--- config.mk ---
export PLATFORM = ihp-sg13g2
export DESIGN_NAME = shift_add_multiplier
export DESIGN_NICKNAME = d
export VERILOG_FILES = /design/src/rtl/mul_defs_pkg.sv /design/src/rtl/adder.sv /design/src/rtl/shift_add_multiplier.sv
export SDC_FILE = /design/constraint.sdc
export NUM_CORES = 1
export LEC_CHECK = 0
export BUFFER_PORTS_ARGS = -buffer_cell sg13g2_buf_2
export CAP_MARGIN = 30
export CORE_AREA = 25 25 220 223
export DETAILED_ROUTE_END_ITERATION = 8
export DIE_AREA = 0 0 245 248
export PLACE_DENSITY = 0.5
export SETUP_SLACK_MARGIN = 0.2
export SLEW_MARGIN = 20
export SYNTH_ARGS = -nofsm -noshare
export SYNTH_HDL_FRONTEND = slang
export SYNTH_SLANG_ARGS = --single-unit
export TNS_END_PERCENT = 100
--- constraint.sdc ---
create_clock -name clk -period 1.81 [get_ports clk]
set_clock_uncertainty 0.05 [all_clocks]
set_input_delay 0 -clock clk [delete_from_list [all_inputs] [get_ports clk]]
set_output_delay 0 -clock clk [all_outputs]
set_load 0.05 [all_outputs]
--- src/rtl/mul_defs_pkg.sv ---
// -----------------------------------------------------------------------------
// mul_defs_pkg
//   Definitions shared by the shift-and-add multiplier:
//     - state_e   : FSM state encodings (IDLE / RUN / DONE; 2'b11 unused)
//     - cnt_width : width of the iteration counter, clog2(BITS+1), wide
//                   enough to hold the value BITS itself.
// -----------------------------------------------------------------------------
package mul_defs_pkg;

    typedef enum logic [1:0] {
        ST_IDLE = 2'b00,
        ST_RUN  = 2'b01,
        ST_DONE = 2'b10
    } state_e;

    function automatic int cnt_width(input int bits);
        return $clog2(bits + 1);
    endfunction

endpackage : mul_defs_pkg

--- src/rtl/adder.sv ---
// -----------------------------------------------------------------------------
// adder
//   Combinational BITS-wide adder with carry in/out.
//   Ports:
//     a, b  [BITS] : operands
//     cin   [1]    : carry in
//     sum   [BITS] : a + b + cin, low BITS bits
//     cout  [1]    : carry out of the MSB
// -----------------------------------------------------------------------------
module adder #(
    parameter int BITS = 16
) (
    input  logic [BITS-1:0] a,
    input  logic [BITS-1:0] b,
    input  logic            cin,
    output logic [BITS-1:0] sum,
    output logic            cout
);

    assign {cout, sum} = {1'b0, a} + {1'b0, b} + {{BITS{1'b0}}, cin};

endmodule : adder

--- src/rtl/shift_add_multiplier.sv ---
// -----------------------------------------------------------------------------
// shift_add_multiplier
//   Sequential unsigned BITS x BITS multiplier, radix-2 shift-and-add, one
//   iteration per clock. The external adder forms A + (Q[0] ? M : 0); its
//   carry-out becomes the new MSB when {C,S,Q} is shifted right by one.
//   Ports:
//     clk      [1]      : rising-edge clock
//     rst_n    [1]      : asynchronous active-low reset
//     start    [1]      : request, sampled only in IDLE
//     a        [BITS]   : multiplicand, captured on accepted start
//     b        [BITS]   : multiplier, captured on accepted start
//     busy     [1]      : high while iterating (RUN)
//     done     [1]      : one-cycle pulse, product is new and valid
//     product  [2*BITS] : registered result, updated only on entry to DONE
// -----------------------------------------------------------------------------
module shift_add_multiplier
    import mul_defs_pkg::*;
#(
    parameter int BITS = 16
) (
    input  logic              clk,
    input  logic              rst_n,
    input  logic              start,
    input  logic [BITS-1:0]   a,
    input  logic [BITS-1:0]   b,
    output logic              busy,
    output logic              done,
    output logic [2*BITS-1:0] product
);

    localparam int CNT_W = cnt_width(BITS);

    state_e              state_q,   state_d;
    logic [BITS-1:0]     m_q,       m_d;
    logic [BITS-1:0]     acc_q,     acc_d;
    logic [BITS-1:0]     q_q,       q_d;
    logic [CNT_W-1:0]    cnt_q,     cnt_d;
    logic [2*BITS-1:0]   product_q, product_d;

    logic [BITS-1:0]     addend;
    logic [BITS-1:0]     sum;
    logic                cout;
    logic [2*BITS-1:0]   shifted;

    // Partial-product add: only add the multiplicand when the current
    // multiplier LSB is set.
    assign addend = q_q[0] ? m_q : '0;

    adder #(
        .BITS (BITS)
    ) u_adder (
        .a    (acc_q),
        .b    (addend),
        .cin  (1'b0),
        .sum  (sum),
        .cout (cout)
    );

    // {C,S,Q} right-shifted by one; cout lands in the MSB so the full
    // 2*BITS product stays exact, including (2^BITS-1)^2.
    assign shifted = {cout, sum, q_q[BITS-1:1]};

    always_comb begin
        // NOTE: every next-state signal gets a hold default first, so no path
        // through the case below leaves one unassigned (which would infer a latch).
        state_d   = state_q;
        m_d       = m_q;
        acc_d     = acc_q;
        q_d       = q_q;
        cnt_d     = cnt_q;
        product_d = product_q;

        unique case (state_q)
            ST_IDLE: begin
                if (start) begin
                    m_d     = a;
                    q_d     = b;
                    acc_d   = '0;
                    cnt_d   = CNT_W'(BITS);
                    state_d = ST_RUN;
                end
            end
            ST_RUN: begin
                {acc_d, q_d} = shifted;
                cnt_d        = cnt_q - CNT_W'(1);
                if (cnt_q == CNT_W'(1)) begin
                    state_d   = ST_DONE;
                    product_d = shifted;
                end
            end
            ST_DONE: begin
                state_d = ST_IDLE;
            end
            default: begin
                // Unused encoding: recover to IDLE on the next edge.
                state_d = ST_IDLE;
            end
        endcase
    end

    // NOTE: sequential state uses non-blocking assignments so every register
    // samples the pre-edge values, regardless of statement order.
    always_ff @(posedge clk or negedge rst_n) begin
        if (!rst_n) begin
            state_q   <= ST_IDLE;
            m_q       <= '0;
            acc_q     <= '0;
            q_q       <= '0;
            cnt_q     <= '0;
            product_q <= '0;
        end else begin
            state_q   <= state_d;
            m_q       <= m_d;
            acc_q     <= acc_d;
            q_q       <= q_d;
            cnt_q     <= cnt_d;
            product_q <= product_d;
        end
    end

    // Decoded straight from the state register, so both fall to 0 the instant
    // reset is asserted and the unused encoding drives neither.
    assign busy    = (state_q == ST_RUN);
    assign done    = (state_q == ST_DONE);
    assign product = product_q;

endmodule : shift_add_multiplier

==> impl_metrics.ini, run 1 <==
[layout]
layout-drive-gt1-share_pct = 18.62
fin_nets = 753
finalNonFillerCells = 725
areaGrowthSynthToFinish_pct = 29.24
diodes = 0

[timing]
setup_violations = 1
tightest_slew_ps = 428.4
rsz0062_at_grt = true
min_period_ps = 1811
relSlewSlack_pct = 82.91
fin_crit_sh_pct = 100.1
slew_violations = 0
hold_viol_final = 0
drv_fanout = 1
fmax_mhz = 552.1
worst_slack_ps = -1.246

[detailed_routing]
postRouteAntennaNets = 0
routed_wl_mm = 19.74
drt_iter0_markers = 217
drc = 0
wire_per_inst_um = 27.23
vias_per_cell = 5.921
vias = 4293
drt_pass1_iterations = 4

[synth]
yosysMostFrequentCell = dfrbpq_1
synth_area_leaders = dfrbpq_1 49%, o21ai_1 6.4%, mux2_1 5.7%
netlist_top_cells_count = 87 x dfrbpq_1, 61 x nand2_1, 61 x o21ai_1
yosysWarnings = 1
syn_avg_cell_area_um2 = 16.87
synth_nets = 548
yosys.area.top_type = dfrbpq_1
synth_area_um2 = 8657
ys_types = 32
synth_top_area_share_pct = 49.24
ys_seq_area_share_pct = 49.24
synthFlopType = dfrbpq_1
ys_ff_latch = 87
netlist_instances = 513

[worst_setup_path]
reg2reg_slack_ps = -1
reg2reg_from = m_q[4]$_DFFE_PN0P_
startpoint_type = register
worst_setup_path_end_kind = register
crit_start = m_q[4]$_DFFE_PN0P_
worst-setup-path-type = register to register
endpoint = product[26]$_DFFE_PN0P_
cp.required_ps = 1940
reg2reg_depth = 14
timing.rr.end = product[26]$_DFFE_PN0P_
arrival_ps = 1940
critPathMaxFanout = 4

[pwr]
vdd_drop_max_uv = 25040
p_per_area_nw_per_um2 = 880.1
p_leak_nw = 1705

[run_status]
status = finished with violations
violations = fanout limit, setup timing

[floorplanning]
taps = 0
die_w_um = 245
die_y_um = 248
die_area_um2 = 60760
ios = 69
rows = 51
core_um2 = 37480
start_util_pct = 23.10

[clock_tree]
clk_latency_ps = 300
cts_buffers = 17
clock_path_buffers = 2
cts.reportedPaths.clkPinSlew_ps = 30
cts_tree = built
cts-root-buf = buf_8
htree_levels = 4
clock-sinks = 87

[place]
gp_congestion = 0.5058
dpl.cell_count = 630
pre_cts_slack_ps = -58.48
port_buffers = 68
dp_hpwl_mm = 14.88

[grt]
antenna_found_initial = 0
gr-total-overflow = 0
grt_pass1_wl_mm = 30.10
grt_usage_pct = 4.294
grt_pass1_vias = 4614
grt_start_max_net_pins = 17

[run]
maxCapViolations = 0

[worst_hold_path]
hp-class = input pin to register
-- cell usage in the layout (no fill, tap or decap), types with 4 or more instances in the layout --
cell type,instances
and3_1,4
o21ai_1,61
dlygate4sd3_1,34
nand2b_1,5
a21oi_2,4
nand3_1,22
dfrbpq_2,12
and2_1,9
a22oi_1,40
buf_2,79
nor2_1,28
a21oi_1,18
a21o_1,11
nand2_2,5
buf_16,16
nand4_1,5
a221oi_1,10
xnor2_1,19
nor2b_1,5
buf_8,6
dfrbpq_1,75
mux2_1,27
buf_1,110
inv_1,29
nor3_1,9
nand2_1,59
xor2_1,4
-- area by class of cell --
type                       instances  area (µm²)
clock buffer                      17       749.3
fill                            2531       26290
timing repair buffer             230        2217
sequential                        87        4284
multi-input combinational        359        3754
inverter                          23       134.3
clock inverter                     9       48.99
-- state kept, by name (all words and copies together) (netlist names) --
register and flops:
m_q 16, q_q 16, product 32, acc_q 16
cnt_q 5, state_q 2
-- what timing repair did --
action / 4_1_cts / 5_1_grt
endpoints found under the hold margin: 36 / 0
setup buffers: 19 / 16
cloned: 0 / 0
endpoints found under the setup margin: 12 / 34
resized for setup: 16 / 22
pin swaps: 16 / 26
hold buffers: 34 / 0
-- worst min-delay path by stage --
stage,cells past startpoint,from,end,slack (ps)
global placement,3,a[13],m_q[13]$_DFFE_PN0P_,130
global route,4,a[7],m_q[7]$_DFFE_PN0P_,190
floorplan,0,rst_n,acc_q[0]$_DFFE_PN0P_,50
CTS,4,a[7],m_q[7]$_DFFE_PN0P_,180
detailed placement,3,a[13],m_q[13]$_DFFE_PN0P_,130
finish,4,a[13],m_q[13]$_DFFE_PN0P_,190
-- worst max-delay path, stage by stage, from the launching register on --
cell and delay, ps:
dfrbpq_2 200, nand3_1 110, a221oi_1 170, a221oi_1 100
a221oi_1 200, buf_1 110, buf_1 70, buf_1 60
buf_1 60, buf_1 60, buf_2 70, nand4_1 90
a221oi_1 200, a22oi_1 90, inv_1 40
-- routing by layer --
metal	global-route usage, %	up-vias	part of all wire [%]	wire (µm)
Metal1	-	2279	-	-
Metal2	9.298	1982	48	9382
Metal3	7.977	32	51	10170
Metal4	0	0	0.97	192
Metal5	0	-	0	0
-- report_power, final --
part / switching (W) / internal [W]
Combinational: 0.00205 / 0.00150
Sequential: 0.000477 / 0.00384
Clock: 0.000646 / 0.00134
Total: 0.00317 / 0.00668
-- cell families after synthesis --
| family | Yosys count | share of synthesized area [%] |
|---|---|---|
| XOR/XNOR | 23 | 3.857 |
| AND/OR/NAND/NOR | 163 | 15.87 |
| multiplexers | 27 | 5.660 |
| AO/OA/AOI/OAI | 146 | 17.34 |
| buffers and inverters | 67 | 8.029 |
| flip-flops | 87 | 49.24 |
-- metrics by stage --
step	hold slack (ps)	TNS, ps	util [%]	cell area (µm²)	power, W
2_1_floorplan	45.57	0	-	8657	0.006676
3_3_place_gp	125.7	-88.42	25.08	9400	0.007524
3_5_place_dp	130.9	-121.5	25.08	9400	0.007524
4_1_cts	184.6	0	29.24	10960	0.009708
5_1_grt	194.4	-988.0	29.85	11190	0.01042
6_report	194.4	-1.246	29.85	11190	0.009846
(Power assumes the default switching activity.)
==> run 2: changes to the inputs <==
SKIP_LAST_GASP = 1   (was default)
==> run 2 against run 1 <==
The run still ends with fanout limit, setup timing unresolved. Count of clock-buffer cells in the layout unchanged. Critical path type unchanged. Critical endpoint unchanged. Largest power group unchanged. Clock power about the same. Hold slack improved by 0.79 ps.
==> impl_metrics.ini, run 2 (same netlist as run 1, synthesis figures left out) <==
[timing]
drv_fanout = 1
slew_violations = 0
worst_hold_slack_ps = 195.1
relSlewSlack_pct = 82.91
fin_crit_sh_pct = 100.1
tightest_slew_ps = 428.4
setup_violations = 1
worst_slack_ps = -2.063
rsz0062_at_grt = true
fmax_mhz = 551.9
min_period_ps = 1812
hold_viol_final = 0

[worst_setup_path]
reg2reg_slack_ps = -2
worst-setup-path-type = register to register
path_cells = nand3_1 > a221oi_1 > a221oi_1 > a221oi_1 > buf_1 > buf_1 > buf_1 > buf_1 > buf_1 > buf_2 > nand4_1 > a221oi_1 > a22oi_1 > inv_1
crit_slowest_cell = dfrbpq_2
critPathMaxFanout = 4
critPathMostFrequentCell = buf_1
crit_family = compound AO/OA/AOI/OAI gates
crit_path_max_incr_delay_ps = 200
cp.required_ps = 1940
worst-path-buf-inv = 7
startpoint_type = register
arrival_ps = 1940
worst_setup_path_end_kind = register

[clock_tree]
htree_levels = 4
clk_latency_ps = 300
cts.reportedPaths.clkPinSlew_ps = 30
cts_buffers = 17
clock-sinks = 87
cts-root-buf = buf_8
clock_path_buffers = 2
cts_tree = built

[floorplanning]
die_y_um = 248
die_w_um = 245
core_um2 = 37480
taps = 0
ios = 69
rows = 51
die_area_um2 = 60760
start_util_pct = 23.10

[pwr]
finalPower_w = 0.009831
p_leak_nw = 1706
p_per_area_nw_per_um2 = 879.8
vdd_drop_max_uv = 25040

[grt]
grt_pass1_vias = 4614
grt_usage_pct = 4.294
grt_pass1_wl_mm = 30.10
antenna_found_initial = 0
gr-total-overflow = 0
grt_start_max_net_pins = 17

[layout]
final_common_cell = buf_1
layout-drive-gt1-share_pct = 18.62
areaGrowthSynthToFinish_pct = 29.07
largest_reg_flops = 32
diodes = 0
finalNonFillerCells = 725
fin_nets = 753
finalInstanceArea_um2 = 11170
mostFrequentLayoutCells = 110 x buf_1, 80 x buf_2, 75 x dfrbpq_1, 61 x o21ai_1, 59 x nand2_1

[place]
port_buffers = 68
dp_hpwl_mm = 14.88
gp_congestion = 0.5058
dpl.cell_count = 630
place_area_um2 = 9400

[detailed_routing]
wire_per_inst_um = 27.21
wl_metal2_mm = 9.342
routed_wl_mm = 19.73
vias = 4284
routed-wl-metal3_mm = 10.16
drc = 0
postRouteAntennaNets = 0
top_layer = Metal4
drt_iter0_markers = 221
drt_pass1_iterations = 4
vias_per_cell = 5.909
route.metal4.wl_um = 224

[run]
maxCapViolations = 0

[run_status]
violations = fanout limit, setup timing
status = finished with violations

[worst_hold_path]
hp-class = input pin to register
==> run 2: cell count changes in the layout (fill, tap and decap cells not counted) <==
cell | previous run | this run
buf_8 | 6 | 5
buf_2 | 79 | 80
==> run 2: timing repair <==
item | in CTS | in global routing
pin swaps | 16 | 23
setup endpoints to repair | 12 | 34
setup buffers | 19 | 16
gates resized for setup | 16 | 21
hold endpoints to repair | 36 | 0
hold buffers | 34 | 0
==> run 2: through the flow <==
step | worst slack (ps) | TNS [ps] | utilization (%)
after floorplan | 42.76 | 0 | -
after global placement | -43.40 | -88.42 | 25.08
after detailed placement | -58.48 | -121.5 | 25.08
after CTS | 42.78 | 0 | 29.24
after global routing | -151.5 | -985.1 | 29.81
final | -2.063 | -2.063 | 29.81
==> run 2: final cells by class <==
cell class | count | area [µm²]
fillers | 2531 | 26300
flip-flops and latches | 87 | 4284
multi-input cells | 359 | 3754
inverters | 23 | 134.3
repair buffers | 230 | 2203
clock inverters | 9 | 48.99
clock buffers | 17 | 749.3
==> run 2: routing by layer <==
metal   track usage [%]  up-vias
Metal5                0        -
Metal4                0        0
Metal3            7.977       34
Metal2            9.298     1971
Metal1                -     2279
==> run 2: final timing paths <==
kind / startpoint / endpoint / cells past startpoint
setup reg to reg: m_q[4]$_DFFE_PN0P_ / product[26]$_DFFE_PN0P_ / 14
hold / removal: a[13] / m_q[13]$_DFFE_PN0P_ / 4
hold reg to reg: product[25]$_DFFE_PN0P_ / product[25]$_DFFE_PN0P_ / 2
max in group asynchronous: rst_n / m_q[3]$_DFFE_PN0P_ / 4
setup / recovery: m_q[4]$_DFFE_PN0P_ / product[26]$_DFFE_PN0P_ / 14
min in group asynchronous: rst_n / q_q[5]$_DFFE_PN0P_ / 2
==> run 2: where the power goes <==
part,switching [W],internal (W)
clock network,0.000646,0.00134
registers,0.000477,0.00384
logic,0.00205,0.00148
total,0.00317,0.00666
==> run 2: worst reg2reg max path, stage by stage, from the launching register on <==
cell and delay [ps]:
dfrbpq_2 200, nand3_1 110, a221oi_1 170, a221oi_1 100, a221oi_1 200, buf_1 110, buf_1 70, buf_1 60
buf_1 60, buf_1 60, buf_2 70, nand4_1 90, a221oi_1 200, a22oi_1 90, inv_1 40
==> run 3: changes to the inputs <==
ABC_AREA = 1   (was default)
CORE_AREA = 25 25 207 210   (was 25 25 220 223)
DIE_AREA = 0 0 232 235   (was 0 0 245 248)
==> run 3 against run 2 <==
The run still ends with fanout limit, setup timing unresolved. Clock power is 2% lower. Flip-flop and latch count is the same. Via count shrank 8.3%. Combinational power barely moved. Total power is 1.3% lower. Critical endpoint is now acc_q[1]$_DFFE_PN0P_. Largest cell class unchanged. Largest power group unchanged. Highest routed layer unchanged.
==> impl_metrics.ini, run 3 <==
[grt]
gr-total-overflow = 0
grt_pass1_wl_mm = 27.37
grt_usage_pct = 4.439
grtUsagemetal4_pct = 0.1850
grt_start_max_net_pins = 17
grt_pass1_vias = 4117
top_usage_layer = Metal2
grtUsagemetal3_pct = 7.064
antenna_found_initial = 0
metal2_usage_pct = 10.96

[place]
dpl.cell_count = 583
port_buffers = 68
gp_congestion = 0.5111
dp_hpwl_mm = 13.19

[timing]
worst_slack_ps = -318.7
hold_viol_final = 0
fmax_mhz = 469.8
fin_crit_sh_pct = 117.6
worst_hold_slack_ps = 200.7
min_period_ps = 2129
slew_violations = 0
setup_violations = 20
rsz0062_at_grt = true
drv_fanout = 1
tightest_slew_ps = 260.6
relSlewSlack_pct = 89.61

[worst_setup_path]
timing.rr.end = acc_q[1]$_DFFE_PN0P_
worst-setup-path-type = register to register
critPathMaxFanout = 6
reg2reg_from = q_q[0]$_DFFE_PN0P_
reg2reg_depth = 21
worst_setup_path_end_kind = register
crit_path_max_incr_delay_ps = 210
reg2reg_slack_ps = -320
cp.required_ps = 1920
startpoint_type = register
crit_slowest_cell = dfrbpq_2
arrival_ps = 2240
critPathMostFrequentCell = buf_1
path_cells = nand3_1 > o21ai_1 > buf_1 > buf_2 > buf_1 > buf_1 > buf_1 > buf_1 > buf_1 > buf_1 > buf_1 > buf_1 > buf_1 > buf_1 > buf_1 > buf_1 > buf_1 > buf_2 > xor2_1 > nand2_1 > o21ai_1

[layout]
diodes = 0
areaGrowthSynthToFinish_pct = 40.57
finalNonFillerCells = 720
largest_reg_flops = 32
nFillCells = 2183
final_common_cell = buf_1
fin_nets = 748
layout-drive-gt1-share_pct = 17.36
mostFrequentLayoutCells = 142 x buf_1, 86 x dfrbpq_1, 81 x buf_2, 70 x nand2_1, 66 x inv_1

[synth]
synth-compound-area-share_pct = 11.97
synth_comb_area_leader = simple AND/OR/NAND/NOR gates
yosys.area.top_type = dfrbpq_1
netlist_instances = 455
yosysWarnings = 1
yosysMostFrequentCell = dfrbpq_1
ys_types = 24
synth_area_um2 = 7459
ys_seq_area_share_pct = 57.14
syn_avg_cell_area_um2 = 16.39
synth_nets = 490
muxShareOfSynthArea_pct = 3.162
ys_ff_latch = 87
synth-simple-area-share_pct = 20.04
synth_area_leaders = dfrbpq_1 57%, nand2_1 7.7%, o21ai_1 7.2%
synth-xor-area-share_pct = 0.9730
synth_top_area_share_pct = 57.14
synthFlopType = dfrbpq_1
netlist_top_cells_count = 87 x dfrbpq_1, 79 x nand2_1, 59 x o21ai_1

[floorplanning]
die_w_um = 232
rows = 48
ios = 69
die_y_um = 235
die_area_um2 = 54520
core_um2 = 32920
start_util_pct = 22.66
taps = 0

[detailed_routing]
drt_pass1_iterations = 4
routed_wl_mm = 18.02
wire_per_inst_um = 25.03
vias_per_cell = 5.454
drc = 0
route.metal4.wl_um = 668
wl_metal2_mm = 9.446
vias = 3927
postRouteAntennaNets = 0
drt_iter0_markers = 158
routed-wl-metal3_mm = 7.903

[clock_tree]
cts-root-buf = buf_8
clock-sinks = 87
clk_latency_ps = 300
cts_buffers = 17
cts_tree = built
htree_levels = 4
cts.reportedPaths.clkPinSlew_ps = 30
clock_path_buffers = 2

[pwr]
finalPower_w = 0.009704
p_leak_nw = 1466
vdd_drop_max_uv = 10780
p_per_area_nw_per_um2 = 925.4

[run]
maxCapViolations = 0

[worst_hold_path]
hold_depth = 4
whs_endpoint = m_q[7]$_DFFE_PN0P_
hp-class = input pin to register
hp-start = a[7]

[run_status]
status = finished with violations
violations = fanout limit, setup timing
==> run 3: cells by family after synthesis <==
logic type	Yosys count
flip-flops	87
AO/OA/AOI/OAI	93
XOR/XNOR	5
multiplexers	13
buffers and inverters	76
AND/OR/NAND/NOR	181
==> run 3: routing by layer <==
metal / vias to the layer above / part of all wire (%)
Metal2: 1729 / 52
Metal3: 111 / 44
Metal5: - / 0
Metal4: 0 / 3.7
Metal1: 2087 / -
==> run 3: through the flow <==
| step | setup TNS, ps | utilization, % | area (µm²) | setup slack [ps] |
|---|---|---|---|---|
| floorplan | 0 | - | 7461 | 20.62 |
| global placement | -98.23 | 25.72 | 8468 | -23.70 |
| detailed placement | -691.6 | 25.72 | 8468 | -118.4 |
| CTS | -1128 | 31.47 | 10360 | -106.1 |
| global route | -7139 | 31.85 | 10490 | -440.6 |
| finish | -3971 | 31.85 | 10490 | -318.7 |
==> run 3: final cells by class <==
cell class	instances	area (µm²)	share of cell area, %
Sequential cell	87	4264	40.66
Multi-Input combinational cell	292	2776	26.48
Timing Repair Buffer	258	2337	22.29
Clock buffer	17	749.3	7.147
Inverter	57	310.3	2.959
Clock inverter	9	48.99	0.4672
==> run 3: worst max-delay path, delay by kind of cell (launching register included) <==
family | cells | cell delay (ps)
xor+xnor | 1 | 170
compound gates | 2 | 210
buf+inv | 16 | 1150
flops | 1 | 210
simple gates | 2 | 190
==> run 3: worst max-delay path by stage <==
stage,start,end,slack [ps],cells past startpoint
4_1_cts,q_q[0]$_DFFE_PN0P_,product[30]$_DFFE_PN0P_,-110,20
6_report,q_q[0]$_DFFE_PN0P_,acc_q[1]$_DFFE_PN0P_,-320,21
2_1_floorplan,acc_q[0]$_DFFE_PN0P_,product[30]$_DFFE_PN0P_,20,20
3_5_place_dp,q_q[0]$_DFFE_PN0P_,product[30]$_DFFE_PN0P_,-120,20
5_1_grt,m_q[2]$_DFFE_PN0P_,product[19]$_DFFE_PN0P_,-440,22
3_3_place_gp,q_q[0]$_DFFE_PN0P_,product[30]$_DFFE_PN0P_,-20,20
==> run 3: timing repair <==
action / in CTS / in global routing
hold buffers: 35 / 0
setup endpoints to repair: 16 / 29
setup buffers: 68 / 8
resized for setup: 6 / 20
pin swaps: 5 / 13
endpoints found under the hold margin: 36 / 0
==> run 3: power breakdown <==
part / switching, W / total (W) / internal [W]
logic: 0.00219 / 0.00355 / 0.00136
registers: 0.000290 / 0.00420 / 0.00391
clock network: 0.000611 / 0.00195 / 0.00134
total: 0.00310 / 0.00970 / 0.00661
